## src/rtl/mem_arbiter_pkg.sv

```systemverilog
// mem_arbiter_pkg
//   Shared encodings for the memory-channel arbiter: FSM states, transaction
//   owner codes, grant-vector bit positions and a counter-width helper.
package mem_arbiter_pkg;

  typedef enum logic [1:0] {
    ARB_IDLE      = 2'd0,
    ARB_ISSUE     = 2'd1,
    ARB_READ_WAIT = 2'd2
  } arb_state_e;

  typedef enum logic [1:0] {
    OWN_NONE = 2'd0,
    OWN_IC   = 2'd1,
    OWN_DC   = 2'd2
  } arb_owner_e;

  // Bit positions inside the one-hot grant vector from arb_pick.
  localparam int GNT_IC = 0;
  localparam int GNT_DC = 1;

  // Beat counter width: clog2(beats), never narrower than one bit.
  function automatic int cnt_width(input int beats);
    return (beats > 1) ? $clog2(beats) : 1;
  endfunction

endpackage

```

## src/rtl/mem_arbiter_pick.sv

```systemverilog
// arb_pick
//   Two-way combinational picker for the memory arbiter.
//   Ports:
//     ic_valid  - I-cache request pending
//     dc_valid  - D-cache request pending
//     last_dc   - 1 if the most recent grant went to the D-cache
//     grant     - one-hot grant, bit GNT_IC / GNT_DC
//   A lone requester always wins. On a tie the requester that did not win
//   last time wins; holding last_dc at 0 therefore gives fixed D-cache priority.
import mem_arbiter_pkg::*;

module arb_pick (
  input  logic       ic_valid,
  input  logic       dc_valid,
  input  logic       last_dc,
  output logic [1:0] grant
);

  always_comb begin
    grant = '0;
    if (ic_valid && dc_valid) begin
      if (last_dc) grant[GNT_IC] = 1'b1;
      else         grant[GNT_DC] = 1'b1;
    end else if (dc_valid) begin
      grant[GNT_DC] = 1'b1;
    end else if (ic_valid) begin
      grant[GNT_IC] = 1'b1;
    end
  end

endmodule

```

## src/rtl/mem_arbiter.sv

```systemverilog
// mem_arbiter
//   Shares one main-memory request/response channel between the I-cache
//   refill port (reads only) and the D-cache refill/writeback port (reads and
//   single-beat writes). One transaction is outstanding at a time; read bursts
//   return BEATS beats which are routed to the granted requester only.
//
//   Build option: define ARB_RR_EN for round-robin arbitration on ties;
//   otherwise the D-cache has fixed priority.
//
//   Ports:
//     clk, reset                       - clock, synchronous active-high reset
//     ic_req_*/ic_resp_*               - I-cache request and response beats
//     dc_req_*/dc_resp_*               - D-cache request and response beats
//     mem_req_*/mem_resp_*             - shared memory channel
//     busy                             - a transaction is in flight
//
//   state         | meaning
//   ARB_IDLE      | no transaction; arbitrate and capture the winner
//   ARB_ISSUE     | presenting the captured request to memory
//   ARB_READ_WAIT | forwarding read beats to the owner
import mem_arbiter_pkg::*;

module mem_arbiter #(
  parameter int ADDR_W = 32,
  parameter int DATA_W = 128,
  parameter int BEATS  = 4
) (
  input  logic              clk,
  input  logic              reset,
  input  logic              ic_req_valid,
  output logic              ic_req_ready,
  input  logic [ADDR_W-1:0] ic_req_addr,
  output logic              ic_resp_valid,
  output logic [DATA_W-1:0] ic_resp_data,
  input  logic              dc_req_valid,
  output logic              dc_req_ready,
  input  logic              dc_req_rw,
  input  logic [ADDR_W-1:0] dc_req_addr,
  input  logic [DATA_W-1:0] dc_req_wdata,
  output logic              dc_resp_valid,
  output logic [DATA_W-1:0] dc_resp_data,
  output logic              mem_req_valid,
  input  logic              mem_req_ready,
  output logic              mem_req_rw,
  output logic [ADDR_W-1:0] mem_req_addr,
  output logic [DATA_W-1:0] mem_req_wdata,
  input  logic              mem_resp_valid,
  input  logic [DATA_W-1:0] mem_resp_data,
  output logic              busy
);

  localparam int CNT_W = cnt_width(BEATS);
  localparam logic [CNT_W-1:0] LAST_BEAT = CNT_W'(BEATS - 1);

  arb_state_e        state_q, state_d;
  arb_owner_e        owner_q, owner_d;
  logic [CNT_W-1:0]  cnt_q, cnt_d;
  logic              rw_q, rw_d;
  logic [ADDR_W-1:0] addr_q, addr_d;
  logic [DATA_W-1:0] wdata_q, wdata_d;
  logic [1:0]        grant;
  logic              last_dc;

  arb_pick u_pick (
    .ic_valid (ic_req_valid),
    .dc_valid (dc_req_valid),
    .last_dc  (last_dc),
    .grant    (grant)
  );

`ifdef ARB_RR_EN
  logic last_dc_q;

  // Pointer remembers the most recent winner; reset value means "I-cache won".
  always_ff @(posedge clk) begin
    if (reset) begin
      last_dc_q <= 1'b0;
    end else if (state_q == ARB_IDLE && (|grant)) begin
      last_dc_q <= grant[GNT_DC];
    end
  end

  assign last_dc = last_dc_q;
`else
  // Pretending the I-cache always won last makes the picker favour the D-cache.
  assign last_dc = 1'b0;
`endif

  always_ff @(posedge clk) begin
    if (reset) begin
      state_q <= ARB_IDLE;
      owner_q <= OWN_NONE;
      cnt_q   <= '0;
      rw_q    <= 1'b0;
      addr_q  <= '0;
      wdata_q <= '0;
    end else begin
      state_q <= state_d;
      owner_q <= owner_d;
      cnt_q   <= cnt_d;
      rw_q    <= rw_d;
      addr_q  <= addr_d;
      wdata_q <= wdata_d;
    end
  end

  always_comb begin
    state_d       = state_q;
    owner_d       = owner_q;
    cnt_d         = cnt_q;
    rw_d          = rw_q;
    addr_d        = addr_q;
    wdata_d       = wdata_q;
    mem_req_valid = 1'b0;
    ic_req_ready  = 1'b0;
    dc_req_ready  = 1'b0;
    ic_resp_valid = 1'b0;
    dc_resp_valid = 1'b0;
    ic_resp_data  = '0;
    dc_resp_data  = '0;

    case (state_q)
      ARB_IDLE: begin
        if (grant[GNT_DC]) begin
          owner_d = OWN_DC;
          rw_d    = dc_req_rw;
          addr_d  = dc_req_addr;
          wdata_d = dc_req_wdata;
          state_d = ARB_ISSUE;
        end else if (grant[GNT_IC]) begin
          owner_d = OWN_IC;
          rw_d    = 1'b0;
          addr_d  = ic_req_addr;
          wdata_d = '0;
          state_d = ARB_ISSUE;
        end
      end

      ARB_ISSUE: begin
        mem_req_valid = 1'b1;
        // Accept is a pass-through of memory's ready, to the owner only.
        ic_req_ready  = (owner_q == OWN_IC) && mem_req_ready;
        dc_req_ready  = (owner_q == OWN_DC) && mem_req_ready;
        if (mem_req_ready) begin
          if (rw_q) begin
            state_d = ARB_IDLE;
            owner_d = OWN_NONE;
          end else begin
            state_d = ARB_READ_WAIT;
            cnt_d   = '0;
          end
        end
      end

      ARB_READ_WAIT: begin
        if (mem_resp_valid) begin
          if (owner_q == OWN_IC) begin
            ic_resp_valid = 1'b1;
            ic_resp_data  = mem_resp_data;
          end else if (owner_q == OWN_DC) begin
            dc_resp_valid = 1'b1;
            dc_resp_data  = mem_resp_data;
          end
          if (cnt_q == LAST_BEAT) begin
            state_d = ARB_IDLE;
            owner_d = OWN_NONE;
            cnt_d   = '0;
          end else begin
            cnt_d = cnt_q + CNT_W'(1);
          end
        end
      end

      default: begin
        state_d = ARB_IDLE;
        owner_d = OWN_NONE;
        cnt_d   = '0;
      end
    endcase
  end

  assign mem_req_rw    = rw_q;
  assign mem_req_addr  = addr_q;
  assign mem_req_wdata = wdata_q;
  assign busy          = (state_q != ARB_IDLE);

endmodule

```

## config.mk

```make
export PLATFORM = asap7
export DESIGN_NAME = mem_arbiter
export DESIGN_NICKNAME = d
export VERILOG_FILES = /design/src/rtl/mem_arbiter_pkg.sv /design/src/rtl/mem_arbiter_pick.sv /design/src/rtl/mem_arbiter.sv
export SDC_FILE = /design/constraint.sdc
export NUM_CORES = 1
export LEC_CHECK = 0
export BUFFER_PORTS_ARGS = -buffer_cell BUFx4_ASAP7_75t_R
export CAP_MARGIN = 15
export CELL_PAD_IN_SITES_DETAIL_PLACEMENT = 0
export CELL_PAD_IN_SITES_GLOBAL_PLACEMENT = 1
export CORE_AREA = 1 1 25 25.2
export CORNER = BC
export CTS_BUF_LIST = BUFx16f_ASAP7_75t_R
export CTS_CLUSTER_DIAMETER = 15
export CTS_CLUSTER_SIZE = 25
export DETAILED_ROUTE_END_ITERATION = 16
export DIE_AREA = 0 0 26 26.2
export PLACE_DENSITY = 0.74
export SYNTH_ARGS = -nofsm -noshare
export SYNTH_HDL_FRONTEND = slang
export SYNTH_SLANG_ARGS = --single-unit
```

## constraint.sdc

```tcl
# times in ps, capacitances in fF
create_clock -name clk -period 425 [get_ports clk]
set_clock_uncertainty 15 [all_clocks]
set_input_delay 42.5 -clock clk [delete_from_list [all_inputs] [get_ports clk]]
set_output_delay 42.5 -clock clk [all_outputs]
set_load 2 [all_outputs]
```

==> metrics.yaml, run 1 <==
status: "completed"
tritoncts: "done"
p_leak_nw: 161
postSynthRegisterBits: 167
route.antenna.remaining_nets: 0
worst-path-buf-inv: 3
detailed_routing_iterations_pass_1: 4
ioPinCount: 750
pwr_density_cell_nw_per_um2: 9780
worst_ir_drop_vdd_v: 0.00368
routed_wl_mm: 6.17
fp.dieW_microns: 26
synth_sequential_area_ratio_pct: 37.1
hold_start: "dc_req_wdata[113]"
mostFrequentLayoutCell: "BUFx4_ASAP7_75t_R"
clk_pin_slew_ps: 11
drt_drc: 0
cts_made_buffers: 17
avgViaCountPerCell: 6.48
slew_headroom_pct: 54.7
cts.sink_count: 167
place_congestion: 0.649
fp.dieArea_sq_um: 681
commonest_cells_after_routing_fill_and_taps_aside: "BUFx4_ASAP7_75t_R, AND2x2_ASAP7_75t_R, INVx1_ASAP7_75t_R"
detailroute.via_count: 13600
via_count_of_the_first_global_routing_pass: 12600
worstPathCellList: "INVx3, AND3x1, AND3x2, BUFx3, AND2x2, BUFx4"
syn-instance-count: 1116
postCtsSetupBuffers: 0
placeableCoreArea_sq_um: 575
layout_worst_path_cycle_share_pct: 82.5
nets: 2229
postSynthNetCount: 1443
setup_crit_start: "state_q[1]"
clk_path_buf_depth: 2
netlist_area_sq_um: 131
placementRows: 89
insertedDiodeCount: 0
grt_max_degree: 84
post-route-min-period_ps: 351
achievable-frequency_ghz: 2.85
detailed_place.area_sq_um: 205
setup.worst_path.start_class: "flop"
holdCritPathClass: "primary input to flop"
slew_violations: 0
die_h_microns: 26.2
h-tree-depth: 4
path_delay_family: "simple AND/OR/NAND/NOR gates"
layout.cell_area.non_filler_sq_um: 220
yosysUniqueCellTypes: 22
initial_core_util_pct: 22.9
post_cts_resized: 0
setup_repair_after_global_routing_missed_its_margin: "false"
syn_avg_cell_area_sq_um: 0.118
critical_path.max_stage_delay_ps: 47
worst_ep_required_time_ps: 368
worst_r2r_startpoint: "state_q[0]"
drt-initial-drc-count: 281
tns_ps: 0
category_of_the_critical_setup_timing_path: "flop to primary output"
critPathArrivalTime_ps: 293
area.growth.synth_to_final_pct: 67.2
worst_path_max_delay_cell: "BUFx3_ASAP7_75t_R"
yosys_warnings: 1
grt.total_usage_pct: 10.5
critical_path.endpoint_type: "primary output"
worstPathMaxFanout: 58
port-buffer-count: 749
timing.final.hold_violations: 0
post_route_cells_drive_above_1_share_pct: 71.2
grt_pass1_wl_mm: 8.36
global_route.overflow_total: 0
worstSkewPairLatency_ps: 42
drv.max_cap_violation_count: 0
tightestPinTransition_ps: 145
dpl.hpwl_mm: 5.09
drt-wirelength-per-cell_microns: 2.95
setup_violations: 0
cts-root-buf: "BUFx16f_ASAP7_75t_R"
==> repair_timing <==
action	CTS	global route
endpoints found under the hold margin	26	77
setup endpoints to repair	0	0
hold buffers	26	79
==> final timing paths <==
| kind | cells after the start | slack [ps] | end |
|---|---|---|---|
| max reg2reg | 5 | 156 | mem_req_wdata[106] |
| max | 6 | 74 | dc_resp_data[87] |
| min reg2reg | 2 | 39 | owner_q[1] |
| min | 4 | 3 | mem_req_wdata[113] |
==> per-stage QoR <==
stage / hold slack (ps) / cells / setup WS [ps] / total power, mW / util [%]
after CTS: 1.82 / 2014 / 74.8 / 2.14 / 37.2
final: 2.54 / 2093 / 74.4 / 2.15 / 38.2
after global routing: -0.342 / 2093 / 62.1 / 2.22 / 38.2
after detailed placement: 39.0 / 1956 / 130 / 1.47 / 35.7
after global placement: 39.2 / 1956 / 134 / 1.47 / 35.7
after floorplan: 22.2 / 1116 / 210 / 1.19 / -
==> kinds of logic (layout without fill, tap and decap cells) <==
| group | after synthesis | count (layout) | share of synthesized area, % |
|---|---|---|---|
| AND/OR/NAND/NOR | 437 | 437 | 30.1 |
| buffers and inverters | 276 | 1075 | 13.3 |
| flip-flops | 167 | 167 | 37.1 |
| AO/OA/AOI/OAI | 236 | 236 | 19.5 |
==> layout make-up <==
cell class                 instances  area (sq um)
fill                            2690           355
tap                              178          5.19
inverter                         170          7.48
sequential                       167          48.7
clock buffer                      17          5.45
multi-input combinational        673          65.3
timing repair buffer             873          86.2
clock inverter                    15          1.36
==> synthesized netlist by cell type, drive strengths merged <==
| cell type | count | area [sq um] |
|---|---|---|
| NAND2 | 1 | 0.146 |
| AND2 | 419 | 37.8 |
| BUF | 106 | 10.0 |
| INV | 170 | 7.46 |
| OR3 | 3 | 0.262 |
| AO21 | 65 | 5.69 |
| NOR2 | 2 | 0.175 |
| AND4 | 4 | 0.408 |
| OA21 | 3 | 0.306 |
| OAI21 | 2 | 0.233 |
| OA211 | 33 | 3.85 |
| AO32 | 132 | 15.4 |
| NOR3 | 1 | 0.160 |
| OR2 | 1 | 0.0875 |
| AOI21 | 1 | 0.117 |
| DFFHQN | 167 | 48.7 |
| AND3 | 6 | 0.554 |
==> where the power goes <==
group | switching [mW] | total [mW] | internal [mW] | leakage (nW)
registers | 0.0225 | 0.732 | 0.709 | 27.2
logic | 0.329 | 0.745 | 0.415 | 127
clock network | 0.278 | 0.672 | 0.395 | 6.33
==> metal layers <==
layer	track usage, %	up-vias	routed length, microns
M7	0.473	-	32
M6	0	4	0
M5	9.34	6	882
M4	7.61	456	904
M3	18.1	1158	2510
M2	17.6	6740	1840
M1	-	5206	-
==> flip-flops by register name (all words and copies together) (netlist names) <==
signal	cells
mem_req_rw	1
mem_req_addr	32
state_q	2
cnt_q	2
owner_q	2
mem_req_wdata	128
==> worst reg2reg max path: stages (launching register included) <==
cell                  delay [ps]
DFFHQNx1_ASAP7_75t_R          51
AND2x4_ASAP7_75t_R            39
NAND2x2_ASAP7_75t_R           41
BUFx6f_ASAP7_75t_R            27
AO32x1_ASAP7_75t_R            77
AND2x2_ASAP7_75t_R            15
(Power assumes the default switching activity.)
==> run 2: changes to the inputs <==
CORE_AREA = 1 1 24.7 24.9   (was 1 1 25 25.2)
DIE_AREA = 0 0 25.7 25.9   (was 0 0 26 26.2)
PLACE_DENSITY = 0.75   (was 0.74)
clock period = 340 ps   (was 425 ps; I/O delays follow)
==> run 2 against run 1 <==
  * Die area decreased by 2.3%
  * Wire length decreased by 2.8%
  * First-iteration DRC count increased by 18%
  * Non-clock buffer count increased by 34
  * Core utilization increased by 1.6 points
  * Clock power increased by 35%
  * Largest cell class unchanged
  * Via count increased by 1.9%
  * Flip-flop and latch count unchanged
  * Worst hold slack improved by 0.56 ps
  * Critical endpoint is now ic_resp_data[107]
  * Combinational power increased by 25%
==> metrics.yaml, run 2 (synthesis results as in run 1) <==
status: "completed"
m2_length_mm: 1.84
worst_ir_drop_vdd_v: 0.00484
cts_made_buffers: 17
whs_endpoint: "mem_req_addr[1]"
layout_worst_path_cycle_share_pct: 91.6
post-route-min-period_ps: 312
total_power_mw: 2.76
placementRows: 88
setup.worst_path.start_class: "flop"
avgViaCountPerCell: 6.50
place_congestion: 0.629
fp.dieW_microns: 25.7
fp.dieArea_sq_um: 666
ioPinCount: 750
pwr_density_cell_nw_per_um2: 12300
m4_wirelength_microns: 863
post_route_cells_drive_above_1_share_pct: 71.8
p_leak_nw: 163
via_count_of_the_first_global_routing_pass: 13300
clk_path_buf_depth: 2
cts-root-buf: "BUFx16f_ASAP7_75t_R"
holdCritPathClass: "primary input to flop"
tritoncts: "done"
achievable-frequency_ghz: 3.21
dpl.hpwl_mm: 4.94
global_route.overflow_total: 0
slew_violations: 0
h-tree-depth: 4
cts.sink_count: 167
hold_start: "ic_req_addr[1]"
nets: 2263
drt-wirelength-per-cell_microns: 2.82
commonest_cells_after_routing_fill_and_taps_aside: "BUFx4_ASAP7_75t_R, AND2x2_ASAP7_75t_R, INVx1_ASAP7_75t_R"
worstPathMaxFanout: 48
dpl_worst_slack_ps: 95.9
post_cts_resized: 0
largest_register_ff_count: 128
timing.final.hold_violations: 0
placeableCoreArea_sq_um: 562
route.antenna.remaining_nets: 0
mostFrequentLayoutCell: "BUFx4_ASAP7_75t_R"
worst-r2r-setup-slack_ps: 95
tightestPinTransition_ps: 164
multi_input_comb_area_sq_um: 65.3
grt.total_usage_pct: 10.7
drv.max_cap_violation_count: 0
tns_ps: 0
postCtsSetupBuffers: 0
r2r.worst_path.cells: 4
drt-initial-drc-count: 331
insertedDiodeCount: 0
worstSkewPairLatency_ps: 53
routed_wl_mm: 5.99
worst_r2r_startpoint: "state_q[0]"
clk_pin_slew_ps: 12
setup_violations: 0
slew_headroom_pct: 48.7
critPathArrivalTime_ps: 263
critical_path.endpoint_type: "primary output"
regArea_sq_um: 48.7
initial_core_util_pct: 23.4
regToRegEndpoint: "mem_req_addr[19]"
finalCoreUtilization_pct: 39.8
die_h_microns: 25.9
postLayoutSetupSlackWorst_ps: 28.4
area.growth.synth_to_final_pct: 70.2
detailed_routing_iterations_pass_1: 4
category_of_the_critical_setup_timing_path: "flop to primary output"
grt_max_degree: 91
fillers: 2733
number_of_cells_on_the_worst_hold_path: 3
drt_drc: 0
setup_repair_after_global_routing_missed_its_margin: "false"
grt_pass1_wl_mm: 8.52
detailroute.via_count: 13800
port-buffer-count: 749
m3WireLength_mm: 2.45
worst_ep_required_time_ps: 291
-- run 2: cell types whose count changed in the layout (fill, tap and decap cells not counted), moves of 2 or more --
cell / change
INVx2_ASAP7_75t_R: -4
BUFx2_ASAP7_75t_R: +30
INVx1_ASAP7_75t_R: -2
BUFx3_ASAP7_75t_R: +5
INVx8_ASAP7_75t_R: +2
CKINVDCx5p33_ASAP7_75t_R: +5
INVx6_ASAP7_75t_R: -2
BUFx16f_ASAP7_75t_R: +2
INVx5_ASAP7_75t_R: -2
INVx3_ASAP7_75t_R: +2
-- run 2: final cells by class --
cell class	instances	area share, %
sequential	167	21.8
multi-input combinational	673	29.2
timing repair buffer	907	39.7
inverter	170	3.35
tap	176	2.29
clock buffer	19	2.72
clock inverter	13	1.02
-- run 2: critical path, cell delays in order (launching register included) --
cell and delay (ps):
DFFHQNx1_ASAP7_75t_R 46, INVx3_ASAP7_75t_R 16, AND3x1_ASAP7_75t_R 26, AND3x2_ASAP7_75t_R 27
BUFx6f_ASAP7_75t_R 20, AND2x2_ASAP7_75t_R 27, BUFx4_ASAP7_75t_R 19
-- run 2: per-layer routing --
layer	up-vias	track usage, %	part of all wire [%]
M7	-	0	0
M6	6	0	0
M5	6	8.97	14
M4	437	7.90	14
M3	1155	18.4	41
M2	6944	18.5	31
M1	5274	-	-
-- run 2: stage by stage --
step | hold slack, ps | instances | area, sq um
CTS | 0.249 | 2116 | 223
global route | 0.139 | 2125 | 224
finish | 3.10 | 2125 | 224
global placement | 34.5 | 1958 | 205
floorplan | 13.7 | 1116 | 131
detailed placement | 35.0 | 1958 | 205
-- run 2: worst max-delay path by stage --
stage | from | endpoint
2_1_floorplan | state_q[1] | ic_resp_data[10]
3_3_place_gp | dc_req_valid | mem_req_wdata[2]
3_5_place_dp | state_q[1] | dc_resp_data[99]
4_1_cts | state_q[1] | dc_resp_data[99]
5_1_grt | state_q[1] | dc_resp_data[99]
6_report | state_q[1] | ic_resp_data[107]
-- run 2: what timing repair did --
item	CTS	global route
endpoints found under the hold margin	124	9
hold buffers	126	9
endpoints found under the setup margin	0	0
-- run 2: power breakdown --
group | switching (mW) | internal (mW) | leakage (nW)
Clock | 0.367 | 0.540 | 7.16
Sequential | 0.0282 | 0.887 | 27.2
Combinational | 0.409 | 0.525 | 129
Total | 0.803 | 1.95 | 163
==> run 3: changes to the inputs <==
BUFFER_PORTS_ARGS = -buffer_cell BUFx2_ASAP7_75t_R   (was -buffer_cell BUFx4_ASAP7_75t_R)
==> run 3 against run 2 <==
  * Flip-flop and latch count is the same
  * Critical endpoint is now ic_resp_data[19]
  * Die area is the same
  * Via count grew 2.1%
  * Setup slack lost 3.3 ps
  * Clock-buffer cell count shrank 1
  * The run now ends with hold timing unresolved
  * Clock power shrank 3.7%
  * Critical path type unchanged
  * Core utilization shrank 3.0 points
  * Sequential power is essentially flat
  * Final cell count grew 3.8%
  * Worst hold slack lost 3.9 ps
  * First-iteration DRC count shrank 26%
==> metrics.yaml, run 3 (synthesis results as in run 1) <==
drt_drc: 0
die_h_microns: 25.9
initial_core_util_pct: 23.4
avgViaCountPerCell: 6.40
internal_power_mw: 1.83
detailroute.via_count: 14100
worstPathCellList: "INVx3, AND3x1, AND3x2, BUFx6f, AND2x2, BUFx2"
place_congestion: 0.638
clk_pin_slew_ps: 10
drt-wirelength-per-cell_microns: 2.68
setup_violations: 0
placeableCoreArea_sq_um: 562
post-route-min-period_ps: 315
tritoncts: "done"
commonest_cells_after_routing_fill_and_taps_aside: "BUFx2_ASAP7_75t_R, AND2x2_ASAP7_75t_R, INVx1_ASAP7_75t_R"
holdBufCountCts: 182
pwr_density_cell_nw_per_um2: 12700
drv.max_cap_violation_count: 0
worst-path-buf-inv: 3
insertedDiodeCount: 0
setup_repair_after_global_routing_missed_its_margin: "false"
via_count_of_the_first_global_routing_pass: 13700
worstPathMaxFanout: 40
largest_register_ff_count: 128
path_delay_family: "simple AND/OR/NAND/NOR gates"
status: "finished with violations"
setup.worst_path.start_class: "flop"
placementRows: 88
cts.sink_count: 167
ioPinCount: 750
worst_path_max_delay_cell: "DFFHQNx1_ASAP7_75t_R"
power_frac_comb_pct: 32.1
routed_wl_mm: 5.90
clk_path_buf_depth: 2
area.growth.synth_to_final_pct: 57.3
fp.dieArea_sq_um: 666
tns_ps: 0
post_cts_resized: 0
dpl.hpwl_mm: 4.78
layout.cell_area.non_filler_sq_um: 207
grt.total_usage_pct: 10.4
sw_frac_of_total_pct: 30.4
tightestPinTransition_ps: 211
postCtsSetupBuffers: 0
grt_max_degree: 115
nets: 2344
pwr-share-seq_pct: 34.7
total_power_mw: 2.63
port-buffer-count: 749
cts-root-buf: "BUFx16f_ASAP7_75t_R"
mostFrequentLayoutCell: "BUFx2_ASAP7_75t_R"
holdCritPathClass: "primary input to flop"
finalHoldWorstSlack_ps: -0.772
cts_made_buffers: 17
critical_path.max_stage_delay_ps: 46
detailed_routing_iterations_pass_1: 4
worstSkewPairLatency_ps: 40
detailed_place.area_sq_um: 184
fp.dieW_microns: 25.7
route.antenna.remaining_nets: 0
worst_ep_required_time_ps: 291
grt_pass1_wl_mm: 8.39
critPathArrivalTime_ps: 266
drt-initial-drc-count: 246
layout_worst_path_cycle_share_pct: 92.6
worst_ir_drop_vdd_v: 0.00424
timing.final.hold_violations: 6
failing_checks: "hold timing"
global_route.overflow_total: 0
post_route_cells_drive_above_1_share_pct: 72.9
slew_headroom_pct: 34.0
p_clk_share_pct: 33.1
h-tree-depth: 4
p_leak_nw: 141
achievable-frequency_ghz: 3.18
category_of_the_critical_setup_timing_path: "flop to primary output"
switching_power_mw: 0.800
slew_violations: 0
critical_path.endpoint_type: "primary output"
-- run 3: final timing paths --
kind | start | cells past startpoint | slack, ps | end
max | state_q[1] | 6 | 25 | ic_resp_data[19]
min | dc_req_wdata[94] | 4 | -0.8 | mem_req_wdata[94]
max reg2reg | state_q[0] | 5 | 93 | mem_req_wdata[51]
min reg2reg | mem_req_wdata[109] | 3 | 40 | mem_req_wdata[109]
-- run 3: area by class of cell --
| type | instances | area (sq um) |
|---|---|---|
| multi-input combinational | 673 | 65.3 |
| clock buffer | 18 | 5.77 |
| inverter | 170 | 7.49 |
| timing repair buffer | 988 | 72.9 |
| clock inverter | 14 | 1.41 |
| sequential | 167 | 48.7 |
| tap | 176 | 5.13 |
| fill | 2666 | 355 |
-- run 3: power groups by stage --
stage | clock network (mW) | logic [mW] | registers [mW]
floorplan | 0 | 0.552 | 0.934
global placement | 0 | 0.784 | 0.937
detailed placement | 0 | 0.787 | 0.937
CTS | 0.879 | 0.839 | 0.916
global route | 0.906 | 0.885 | 0.918
finish | 0.873 | 0.846 | 0.915
-- run 3: metrics by stage --
step                      cells  utilization [%]  setup slack (ps)
final                      2206             36.8              25.1
after global routing       2206             36.8              13.7
after CTS                  2174             36.4              21.5
after detailed placement   1960             32.7              74.5
after global placement     1960             32.7              79.7
after floorplan            1116                -               134
-- run 3: worst min-delay path, cell delays in order --
cell                delay, ps
BUFx2_ASAP7_75t_R          11
BUFx2_ASAP7_75t_R          12
AO32x1_ASAP7_75t_R         16
AND2x2_ASAP7_75t_R         13
-- run 3: routing by layer --
layer,global-route usage [%],wire length [microns]
M3,18.2,2400
M2,18.1,1830
M5,9.22,871
M6,0,0
M4,6.83,802
M7,0,0
